===== src/rtl/ag_sram_burst_ctrl_if.sv =====
// -----------------------------------------------------------------------------
// ag_sram_burst_ctrl_if
// Handshake/data bundle between a burst requester and ag_sram_burst_ctrl.
//
// Signals (widths follow the controller's derived parameters):
//   enable      requester -> ctrl  start request (sampled only while idle)
//   rw_mode     requester -> ctrl  0 = write burst, 1 = read burst
//   slot        requester -> ctrl  target slot, SLOT_W bits
//   write_data  requester -> ctrl  one word per write beat
//   busy        ctrl -> requester  burst in progress (WRITE/READ/DONE)
//   done        ctrl -> requester  one-cycle completion pulse
//   read_valid  ctrl -> requester  read_data holds a word this cycle
//   read_data   ctrl -> requester  registered read word
//   addr        ctrl -> requester  current SRAM address (debug)
//   slot_err    ctrl -> requester  one-cycle pulse, start rejected
//   parity_err  ctrl -> requester  read parity mismatch, qualified by read_valid
//
// Modports: master = requester side, slave = controller side.
// -----------------------------------------------------------------------------
interface ag_sram_burst_ctrl_if #(
  parameter int DATA_W = 8,
  parameter int SLOT_W = 2,
  parameter int ADDR_W = 5
) ();

  logic              enable;
  logic              rw_mode;
  logic [SLOT_W-1:0] slot;
  logic [DATA_W-1:0] write_data;
  logic              busy;
  logic              done;
  logic              read_valid;
  logic [DATA_W-1:0] read_data;
  logic [ADDR_W-1:0] addr;
  logic              slot_err;
  logic              parity_err;

  modport master (
    output enable, rw_mode, slot, write_data,
    input  busy, done, read_valid, read_data, addr, slot_err, parity_err
  );

  modport slave (
    input  enable, rw_mode, slot, write_data,
    output busy, done, read_valid, read_data, addr, slot_err, parity_err
  );

endinterface


===== src/rtl/ag_sram_burst_ctrl.sv =====
// -----------------------------------------------------------------------------
// ag_sram_burst_ctrl
// Address generator plus on-chip SRAM used as a block buffer. A single enable
// pulse while idle starts a BURST_LEN-word write or read burst to one of
// NUM_SLOTS slots. The SRAM is synchronous with one cycle of read latency.
//
// Ports:
//   clk   clock, all logic on the rising edge
//   rst   asynchronous, active-high reset (SRAM contents are kept)
//   bus   ag_sram_burst_ctrl_if.slave : enable, rw_mode, slot, write_data in;
//         busy, done, read_valid, read_data, addr, slot_err, parity_err out
//
// Optional feature (macro AG_SRAM_PARITY_EN):
//   defined   - each SRAM word carries an even-parity bit of the written data;
//               a read word whose stored parity disagrees raises parity_err
//               alongside read_valid.
//   undefined - SRAM is DATA_W bits wide and parity_err is tied low.
// -----------------------------------------------------------------------------
module ag_sram_burst_ctrl #(
  parameter int DATA_W    = 8,
  parameter int BURST_LEN = 8,
  parameter int NUM_SLOTS = 4
) (
  input  logic                 clk,
  input  logic                 rst,
  ag_sram_burst_ctrl_if.slave  bus
);

  localparam int SLOT_W = (NUM_SLOTS > 1) ? $clog2(NUM_SLOTS) : 1;
  localparam int ADDR_W = $clog2(NUM_SLOTS * BURST_LEN);
  localparam int DEPTH  = NUM_SLOTS * BURST_LEN;
  localparam int BEAT_W = $clog2(BURST_LEN);

`ifdef AG_SRAM_PARITY_EN
  localparam int MEM_W = DATA_W + 1;
`else
  localparam int MEM_W = DATA_W;
`endif

  // One extra bit so NUM_SLOTS itself is representable when it is a power of 2.
  localparam logic [SLOT_W:0] NUM_SLOTS_L = (SLOT_W + 1)'(NUM_SLOTS);

  typedef enum logic [1:0] {
    ST_IDLE,
    ST_WRITE,
    ST_READ,
    ST_DONE
  } state_e;

  state_e            state_q;
  logic [SLOT_W-1:0] slot_q;
  logic [BEAT_W-1:0] beat_q;
  logic              busy_q;
  logic              done_q;
  logic              read_valid_q;
  logic              slot_err_q;
  logic [DATA_W-1:0] read_data_q;

  logic [ADDR_W-1:0] addr;
  logic              last_beat;
  logic              slot_ok;
  logic [MEM_W-1:0]  wr_word;
  logic [MEM_W-1:0]  rd_word;

  logic [MEM_W-1:0]  mem [DEPTH];

  // Address is always inside the latched slot: the beat counter is cleared
  // on the last beat, so it can never carry into the neighbouring slot.
  assign addr      = ADDR_W'(slot_q) * ADDR_W'(BURST_LEN) + ADDR_W'(beat_q);
  assign last_beat = (beat_q == BEAT_W'(BURST_LEN - 1));
  assign slot_ok   = ({1'b0, bus.slot} < NUM_SLOTS_L);
  assign rd_word   = mem[addr];

`ifdef AG_SRAM_PARITY_EN
  // Even parity: stored bit makes the total number of ones even.
  assign wr_word = {^bus.write_data, bus.write_data};
`else
  assign wr_word = bus.write_data;
`endif

  // NOTE: the SRAM array has no reset on purpose; contents must survive rst,
  // and a reset port would stop the array mapping onto a RAM macro. Writes
  // stop at once on reset because they are gated by the reset FSM state.
  always_ff @(posedge clk) begin
    if (state_q == ST_WRITE) begin
      mem[addr] <= wr_word;
    end
  end

`ifdef AG_SRAM_PARITY_EN
  logic parity_err_q;
`endif

  // NOTE: all state below uses non-blocking assignments so every register
  // sees the pre-edge value of the others, independent of statement order.
  always_ff @(posedge clk or posedge rst) begin
    if (rst) begin
      state_q      <= ST_IDLE;
      slot_q       <= '0;
      beat_q       <= '0;
      busy_q       <= 1'b0;
      done_q       <= 1'b0;
      read_valid_q <= 1'b0;
      slot_err_q   <= 1'b0;
      read_data_q  <= '0;
`ifdef AG_SRAM_PARITY_EN
      parity_err_q <= 1'b0;
`endif
    end else begin
      // Pulse outputs default low; the state that owns them raises them.
      done_q       <= 1'b0;
      read_valid_q <= 1'b0;
      slot_err_q   <= 1'b0;
`ifdef AG_SRAM_PARITY_EN
      parity_err_q <= 1'b0;
`endif
      unique case (state_q)
        ST_IDLE: begin
          if (bus.enable) begin
            if (slot_ok) begin
              slot_q  <= bus.slot;
              beat_q  <= '0;
              busy_q  <= 1'b1;
              state_q <= bus.rw_mode ? ST_READ : ST_WRITE;
            end else begin
              slot_err_q <= 1'b1;
            end
          end
        end

        ST_WRITE: begin
          if (last_beat) begin
            beat_q  <= '0;
            done_q  <= 1'b1;
            state_q <= ST_DONE;
          end else begin
            beat_q <= beat_q + 1'b1;
          end
        end

        ST_READ: begin
          // Word addressed this cycle appears on read_data next cycle.
          read_data_q  <= rd_word[DATA_W-1:0];
          read_valid_q <= 1'b1;
`ifdef AG_SRAM_PARITY_EN
          parity_err_q <= rd_word[DATA_W] ^ (^rd_word[DATA_W-1:0]);
`endif
          if (last_beat) begin
            beat_q  <= '0;
            done_q  <= 1'b1;
            state_q <= ST_DONE;
          end else begin
            beat_q <= beat_q + 1'b1;
          end
        end

        ST_DONE: begin
          busy_q  <= 1'b0;
          state_q <= ST_IDLE;
        end

        default: state_q <= ST_IDLE;
      endcase
    end
  end

  assign bus.busy       = busy_q;
  assign bus.done       = done_q;
  assign bus.read_valid = read_valid_q;
  assign bus.read_data  = read_data_q;
  assign bus.addr       = addr;
  assign bus.slot_err   = slot_err_q;
`ifdef AG_SRAM_PARITY_EN
  assign bus.parity_err = parity_err_q;
`else
  assign bus.parity_err = 1'b0;
`endif

endmodule


===== src/flat_wrapper.sv =====
// flat-port wrapper written by rule: the top's interface ports become plain ports
module ag_sram_burst_ctrl_flat 
#(
  parameter int DATA_W    = 8,
  parameter int BURST_LEN = 8,
  parameter int NUM_SLOTS = 4
)
  (clk, rst, bus_enable, bus_rw_mode, bus_slot, bus_write_data, bus_busy, bus_done, bus_read_valid, bus_read_data, bus_addr, bus_slot_err, bus_parity_err);
  ag_sram_burst_ctrl_if #(.DATA_W(DATA_W), .SLOT_W(2), .ADDR_W(5)) bus_i ();
  input  logic clk;
  input  logic rst;
  input wire logic [$bits(bus_i.enable)-1:0] bus_enable;
  input wire logic [$bits(bus_i.rw_mode)-1:0] bus_rw_mode;
  input wire logic [$bits(bus_i.slot)-1:0] bus_slot;
  input wire logic [$bits(bus_i.write_data)-1:0] bus_write_data;
  output wire logic [$bits(bus_i.busy)-1:0] bus_busy;
  output wire logic [$bits(bus_i.done)-1:0] bus_done;
  output wire logic [$bits(bus_i.read_valid)-1:0] bus_read_valid;
  output wire logic [$bits(bus_i.read_data)-1:0] bus_read_data;
  output wire logic [$bits(bus_i.addr)-1:0] bus_addr;
  output wire logic [$bits(bus_i.slot_err)-1:0] bus_slot_err;
  output wire logic [$bits(bus_i.parity_err)-1:0] bus_parity_err;
  assign bus_i.enable = bus_enable;
  assign bus_i.rw_mode = bus_rw_mode;
  assign bus_i.slot = bus_slot;
  assign bus_i.write_data = bus_write_data;
  assign bus_busy = bus_i.busy;
  assign bus_done = bus_i.done;
  assign bus_read_valid = bus_i.read_valid;
  assign bus_read_data = bus_i.read_data;
  assign bus_addr = bus_i.addr;
  assign bus_slot_err = bus_i.slot_err;
  assign bus_parity_err = bus_i.parity_err;
  ag_sram_burst_ctrl #(.DATA_W(DATA_W), .BURST_LEN(BURST_LEN), .NUM_SLOTS(NUM_SLOTS)) u_core (.clk(clk), .rst(rst), .bus(bus_i));
endmodule

===== config.mk =====
export PLATFORM = ihp-sg13g2
export DESIGN_NAME = ag_sram_burst_ctrl_flat
export DESIGN_NICKNAME = d
export VERILOG_FILES = /design/src/rtl/ag_sram_burst_ctrl_if.sv /design/src/rtl/ag_sram_burst_ctrl.sv /design/src/flat_wrapper.sv
export SDC_FILE = /design/constraint.sdc
export NUM_CORES = 1
export LEC_CHECK = 0
export BUFFER_PORTS_ARGS = -buffer_cell sg13g2_buf_1
export CAP_MARGIN = 10
export CORE_ASPECT_RATIO = 1.25
export CORE_MARGIN = 22
export CORE_UTILIZATION = 50
export CTS_BUF_LIST = sg13g2_buf_8
export CTS_CLUSTER_DIAMETER = 40
export CTS_CLUSTER_SIZE = 4
export DETAILED_ROUTE_END_ITERATION = 16
export MAX_ROUTING_LAYER = Metal4
export PLACE_DENSITY_LB_ADDON = 0.15
export SYNTH_ARGS = -nofsm -noshare
export SYNTH_HDL_FRONTEND = slang
export SYNTH_SLANG_ARGS = --single-unit

===== constraint.sdc =====
create_clock -name clk -period 1.1 [get_ports clk]
set_input_delay 0.165 -clock clk [delete_from_list [all_inputs] [get_ports clk]]
set_output_delay 0.165 -clock clk [all_outputs]
set_load 0.005 [all_outputs]

==> impl_metrics.yaml, run 1 <==
sta:
  rsz0062_at_grt: "true"
  fin_crit_ns: 1.33
  finClkSkew_ns: 0.0120
  setup_viol: 265
  drv_slew: 0
  drv_fanout: 1
  relSlewSlack_pct: 86.9
  max_slew.worst_pin.slew_ns: 0.328
  hold_violations: 0
  tns_ns: -33.30
  finalCritPeriodShare_pct: 121
  fin_ws_ns: -0.232
  fmax_mhz: 751
global_route:
  grt_util_metal4_pct: 0.381
  grt_first_pass_wirelength_um: 68700
  first_global_vias: 9135
  grt_max_degree: 17
  metal3_usage_pct: 13.6
  grt_util_metal2_pct: 23.0
  overflow: 0
  antenna_found_initial: 0
  busiest_layer: "Metal2"
  grt_use_total_pct: 12.5
synthesis:
  syn_area_per_cell_um2: 25.0
  synth_area_um2: 23700
  synth_flop_cell: "dfrbpq_1"
  synth_cell_type_count: 32
  synth_area_leader_cell: "dfrbpq_1"
  yosysWarnings: 1
  syn_inst: 948
  synth-seq-area-share_pct: 56.6
  synth_area_leaders: "dfrbpq_1, mux2_1, mux4_1"
  synth-seq-cells: 274
  synth_top_cell_area_share_pct: 56.6
outcome:
  violations: "max-fanout violations, negative setup slack"
  status: "complete, but fails checks"
routing:
  via_per_inst: 5.74
  wire_per_inst_um: 31.4
  dr.first_iter.drc_count: 337
  dr_total_vias: 8482
  dr.pass1.iters: 5
  antenna_left: 0
  wl_um: 46400
  drc_errors: 0
job:
  cap_viol_max_count: 0
die:
  io_pins: 32
  nWellTaps: 0
  start_util_pct: 50.4
  fp.dieH_um: 287
  num_rows: 64
  die_area_um2: 68600
  die_w_um: 239
  core-area_um2: 47000
clock_tree:
  tritoncts: "done"
  postCtsHoldBufs: 0
  cts.sinks: 274
  clk_pin_slew_worst_paths_ns: 0.02
  clock_latency_ns: 0.33
  cts-root-buf: "buf_8"
  htreeDepth: 4
  cts_buffer_depth: 3
  cts_inserted_buffers: 89
layout:
  final_common_cell: "mux2_1"
  fin_util_pct: 65.1
  nNetsFinal: 1475
  diodes: 0
  drive_above_1_share_pct: 20.1
  stdcell_area_um2: 30600
  area_delta_synth_final_pct: 29.3
  mostFrequentLayoutCells: "mux2_1, dfrbpq_1, tiehi"
placed_design:
  dpl_cell_area_um2: 27200
  portBuffers: 29
  hpwl_um: 33300
  gp_congestion: 0.617
  dpl_worst_slack_ns: -0.430
critical_path:
  cp_max_fo: 7
  crit_arrival_ns: 1.53
  critical_path_class: "reg -> reg"
  start_kind: "flip-flop"
  crit_path_end_kind: "flip-flop"
  critPathRequiredTime_ns: 1.29
power_and_ir_drop:
  comb_power_share_pct: 30.2
  p_int_w: 0.0347
  p_leak_nw: 1270
  power.density_nw_per_um2: 1470
  vdd_drop_max_mv: 21.7
  swShare_pct: 22.7
  p_switching_w: 0.0102
  power_frac_clock_pct: 21.6
  seqPwrFrac_pct: 48.2
worst_hold_path:
  hold_class: "in -> reg"
## cell usage after synthesis, types with 12 or more instances
cell / instances
mux2_1: 286
nor3_1: 18
buf_2: 35
dfrbpq_1: 274
buf_1: 46
nor2_1: 45
nand2_1: 25
mux4_1: 50
o21ai_1: 15
buf_4: 15
a21oi_1: 24
nand2b_1: 13
a22oi_1: 12
nand3_1: 17
## layout make-up
| type | count | area [um^2] |
|---|---|---|
| clock buffers | 97 | 2290 |
| clock inverters | 10 | 61.7 |
| fillers | 2151 | 16400 |
| inverters | 10 | 58.1 |
| multi-input cells | 555 | 9330 |
| flip-flops and latches | 274 | 13400 |
| tie cells | 258 | 1870 |
| repair buffers | 273 | 3590 |
## final timing paths
path                             startpoint                      end  slack, ns  cells after the start
max                        u_core.beat_q[2]  u_core.bus.read_data[3]      -0.23                      7
min                             bus_slot[0]         u_core.slot_q[0]       0.06                      2
max reg2reg                u_core.beat_q[2]  u_core.bus.read_data[3]      -0.23                      7
min reg2reg                 u_core.bus.busy          u_core.bus.busy       0.30                      2
max in group asynchronous               rst         u_core.slot_q[0]       0.71                      3
min in group asynchronous               rst         u_core.beat_q[2]       0.17                      2
## state kept, by name (all words and copies together) (netlist names)
name / count
u_core.beat_q: 3
u_core.slot_q: 2
u_core.mem: 256
u_core.bus.read_data: 8
u_core.bus.busy: 1
u_core.bus.done: 1
u_core.state_q: 2
u_core.bus.read_valid: 1
## worst max-delay path: stages, from the launching register on
cell      delay (ns)
dfrbpq_2        0.26
nor2b_1         0.13
buf_8           0.11
buf_1           0.10
nand3_1         0.06
nand4_1         0.22
nor4_2          0.20
a21oi_1         0.12
## power by group through the flow
stage	Sequential [W]	Combinational [W]	Clock, W
2_1_floorplan	0.0210	0.00883	0
3_3_place_gp	0.0217	0.0118	0
3_5_place_dp	0.0217	0.0120	0
4_1_cts	0.0217	0.0129	0.00976
5_1_grt	0.0220	0.0145	0.0102
6_report	0.0216	0.0136	0.00970
## stage by stage
stage	instances	hold WS, ns	total power, W
floorplan	1204	0.281	0.0298
global placement	1332	0.294	0.0335
detailed placement	1332	0.299	0.0337
CTS	1462	0.0438	0.0444
global route	1477	0.0431	0.0467
finish	1477	0.0635	0.0449
## logic make-up after synthesis
logic type,share of synthesized area (%)
muxes,29.9
other,0.0613
AOI/OAI and AO/OA,2.22
buffers and inverters,5.00
xor gates and xnor gates,0.123
DFF,56.6
and+or+nand+nor,6.01
## per-layer routing
metal   share of wire [%]  vias to the layer above  routed length, um
Metal1                  -                     4475                  -
Metal2                 55                     3842              25500
Metal3                 42                      165              19600
Metal4                2.9                        0               1330
Metal5                  0                        -                  0
## repair_timing
| item | in CTS | in global routing |
|---|---|---|
| endpoints found under the setup margin | 272 | 273 |
| pin swaps | 11 | 25 |
| setup buffers | 25 | 16 |
| resized for setup | 67 | 41 |
Note: power is estimated with default switching activity, not from simulation.
==> inputs of run 2 (changes only) <==
--- a/config.mk
+++ b/config.mk
@@ -6,11 +6,10 @@
 export NUM_CORES = 1
 export LEC_CHECK = 0
 export BUFFER_PORTS_ARGS = -buffer_cell sg13g2_buf_1
-export CAP_MARGIN = 10
 export CORE_ASPECT_RATIO = 1.25
 export CORE_MARGIN = 22
 export CORE_UTILIZATION = 50
-export CTS_BUF_LIST = sg13g2_buf_8
+export CTS_BUF_LIST = sg13g2_buf_16
 export CTS_CLUSTER_DIAMETER = 40
 export CTS_CLUSTER_SIZE = 4
 export DETAILED_ROUTE_END_ITERATION = 16
==> run 2 against run 1 <==
The run still ends with max-fanout violations, negative setup slack unresolved. Largest power group unchanged. Critical path depth grew 4. Worst hold slack improved by 0.022 ns. Sequential share of layout area is 3.0 points lower.
==> impl_metrics.yaml, run 2 (synthesized netlist as in run 1, its figures left out) <==
layout:
  fill_cells: 1921
  drive_above_1_share_pct: 21.0
  diodes: 0
  area_delta_synth_final_pct: 38.9
  fin_cells: 1474
  final_common_cell: "mux2_1"
  regMostFlops: "u_core.mem"
  largest_register_ffs: 256
  mostFrequentLayoutCells: "mux2_1, dfrbpq_1, tiehi"
  nNetsFinal: 1472
die:
  die_w_um: 239
  nWellTaps: 0
  io_pins: 32
  fp.dieH_um: 287
  num_rows: 64
  die_area_um2: 68600
  start_util_pct: 50.4
  core-area_um2: 47000
routing:
  wl_um: 47100
  wire_per_inst_um: 32.0
  via_per_inst: 5.81
  dr_total_vias: 8571
  antenna_left: 0
  dr.pass1.iters: 5
  dr.first_iter.drc_count: 477
  drc_errors: 0
global_route:
  first_global_vias: 9251
  overflow: 0
  grt_use_total_pct: 12.7
  antenna_found_initial: 0
  grt_max_degree: 17
  grt_first_pass_wirelength_um: 70000
worst_hold_path:
  hold_class: "in -> reg"
  min_path_cells: 2
sta:
  setup_viol: 265
  finalCritPeriodShare_pct: 116
  fin_crit_ns: 1.28
  drv_fanout: 1
  rsz0062_at_grt: "true"
  finClkSkew_ns: 0.00746
  relSlewSlack_pct: 87.2
  fin_ws_ns: -0.177
  hold_violations: 0
  whs_ns: 0.0855
  drv_slew: 0
  max_slew.worst_pin.slew_ns: 0.320
  fmax_mhz: 783
clock_tree:
  cts.sinks: 274
  postCtsHoldBufs: 0
  cts_buffer_depth: 3
  cts_inserted_buffers: 89
  tritoncts: "done"
  clock_latency_ns: 0.31
  clk_pin_slew_worst_paths_ns: 0.02
  cts-root-buf: "buf_16"
  htreeDepth: 4
job:
  cap_viol_max_count: 0
outcome:
  violations: "max-fanout violations, negative setup slack"
  status: "complete, but fails checks"
critical_path:
  cp_max_fo: 7
  critPathRequiredTime_ns: 1.29
  crit_path_end_kind: "flip-flop"
  start_kind: "flip-flop"
  worstRegToRegCells: 11
  critical_path_class: "reg -> reg"
  crit_arrival_ns: 1.46
  regToRegSetupSlack_ns: -0.18
placed_design:
  hpwl_um: 33300
  gp_congestion: 0.617
  dp_cells: 1332
  portBuffers: 29
power_and_ir_drop:
  power.density_nw_per_um2: 1600
  vdd_drop_max_mv: 33.5
  p_leak_nw: 1220
  finalPower_w: 0.0526
-- run 2: changes by cell type in the layout (fill, tap and decap cells not counted), moves of 2 or more --
| cell | before | now |
|---|---|---|
| buf_16 | 10 | 109 |
| buf_8 | 160 | 69 |
| buf_1 | 141 | 129 |
| buf_4 | 17 | 19 |
| nor2_1 | 26 | 28 |
| nor2_2 | 23 | 21 |
-- run 2: per-layer routing --
| metal | global-route usage [%] | wire length (um) | part of all wire (%) |
|---|---|---|---|
| Metal3 | 13.7 | 19800 | 42 |
| Metal5 | - | 0 | 0 |
| Metal2 | 23.5 | 25600 | 54 |
| Metal4 | 0.504 | 1680 | 3.6 |
-- run 2: worst max-delay path: stages, from the launching register on --
cell	delay [ns]
dfrbpq_2	0.27
buf_8	0.12
buf_16	0.07
buf_16	0.07
buf_1	0.06
buf_2	0.08
nand3b_1	0.10
buf_4	0.10
nor2_1	0.06
nor3_1	0.06
nor3_2	0.10
a21oi_1	0.07
-- run 2: power breakdown --
| group | internal [W] | switching (W) |
|---|---|---|
| combinational | 0.00855 | 0.00535 |
| clock | 0.0128 | 0.00429 |
| sequential | 0.0199 | 0.00172 |
-- run 2: timing repair --
action | 4_1_cts | 5_1_grt
setup buffers | 21 | 18
cloned | 0 | 0
resized for setup | 69 | 61
endpoints found under the hold margin | 0 | 0
pin swaps | 13 | 21
endpoints found under the setup margin | 273 | 273
-- run 2: final cells by class --
class	instances	area, um^2	share of cell area (%)
Timing Repair Buffer	270	3760	11.4
Inverter	10	58.1	0.176
Clock buffer	97	4400	13.4
Clock inverter	10	61.7	0.187
Tie cell	258	1870	5.69
Multi-Input combinational cell	555	9340	28.4
Sequential cell	274	13400	40.8
-- run 2: metrics by stage --
step | area (um^2) | worst slack (ns) | setup TNS [ns] | utilization [%]
after floorplan | 25700 | -0.00247 | -0.00647 | -
after global placement | 27200 | -0.504 | -36.04 | 57.9
after detailed placement | 27200 | -0.430 | -38.54 | 57.9
after CTS | 32300 | -0.227 | -24.89 | 68.7
after global routing | 32900 | -0.259 | -43.70 | 70.0
final | 32900 | -0.177 | -31.78 | 70.0
-- run 2: final timing paths --
check,from,to
min in group asynchronous,rst,u_core.bus.read_valid
min,bus_slot[0],u_core.slot_q[0]
max,u_core.beat_q[2],u_core.bus.read_data[2]
max reg2reg,u_core.beat_q[2],u_core.bus.read_data[2]
max in group asynchronous,rst,u_core.bus.read_data[3]
min reg2reg,u_core.bus.busy,u_core.bus.busy
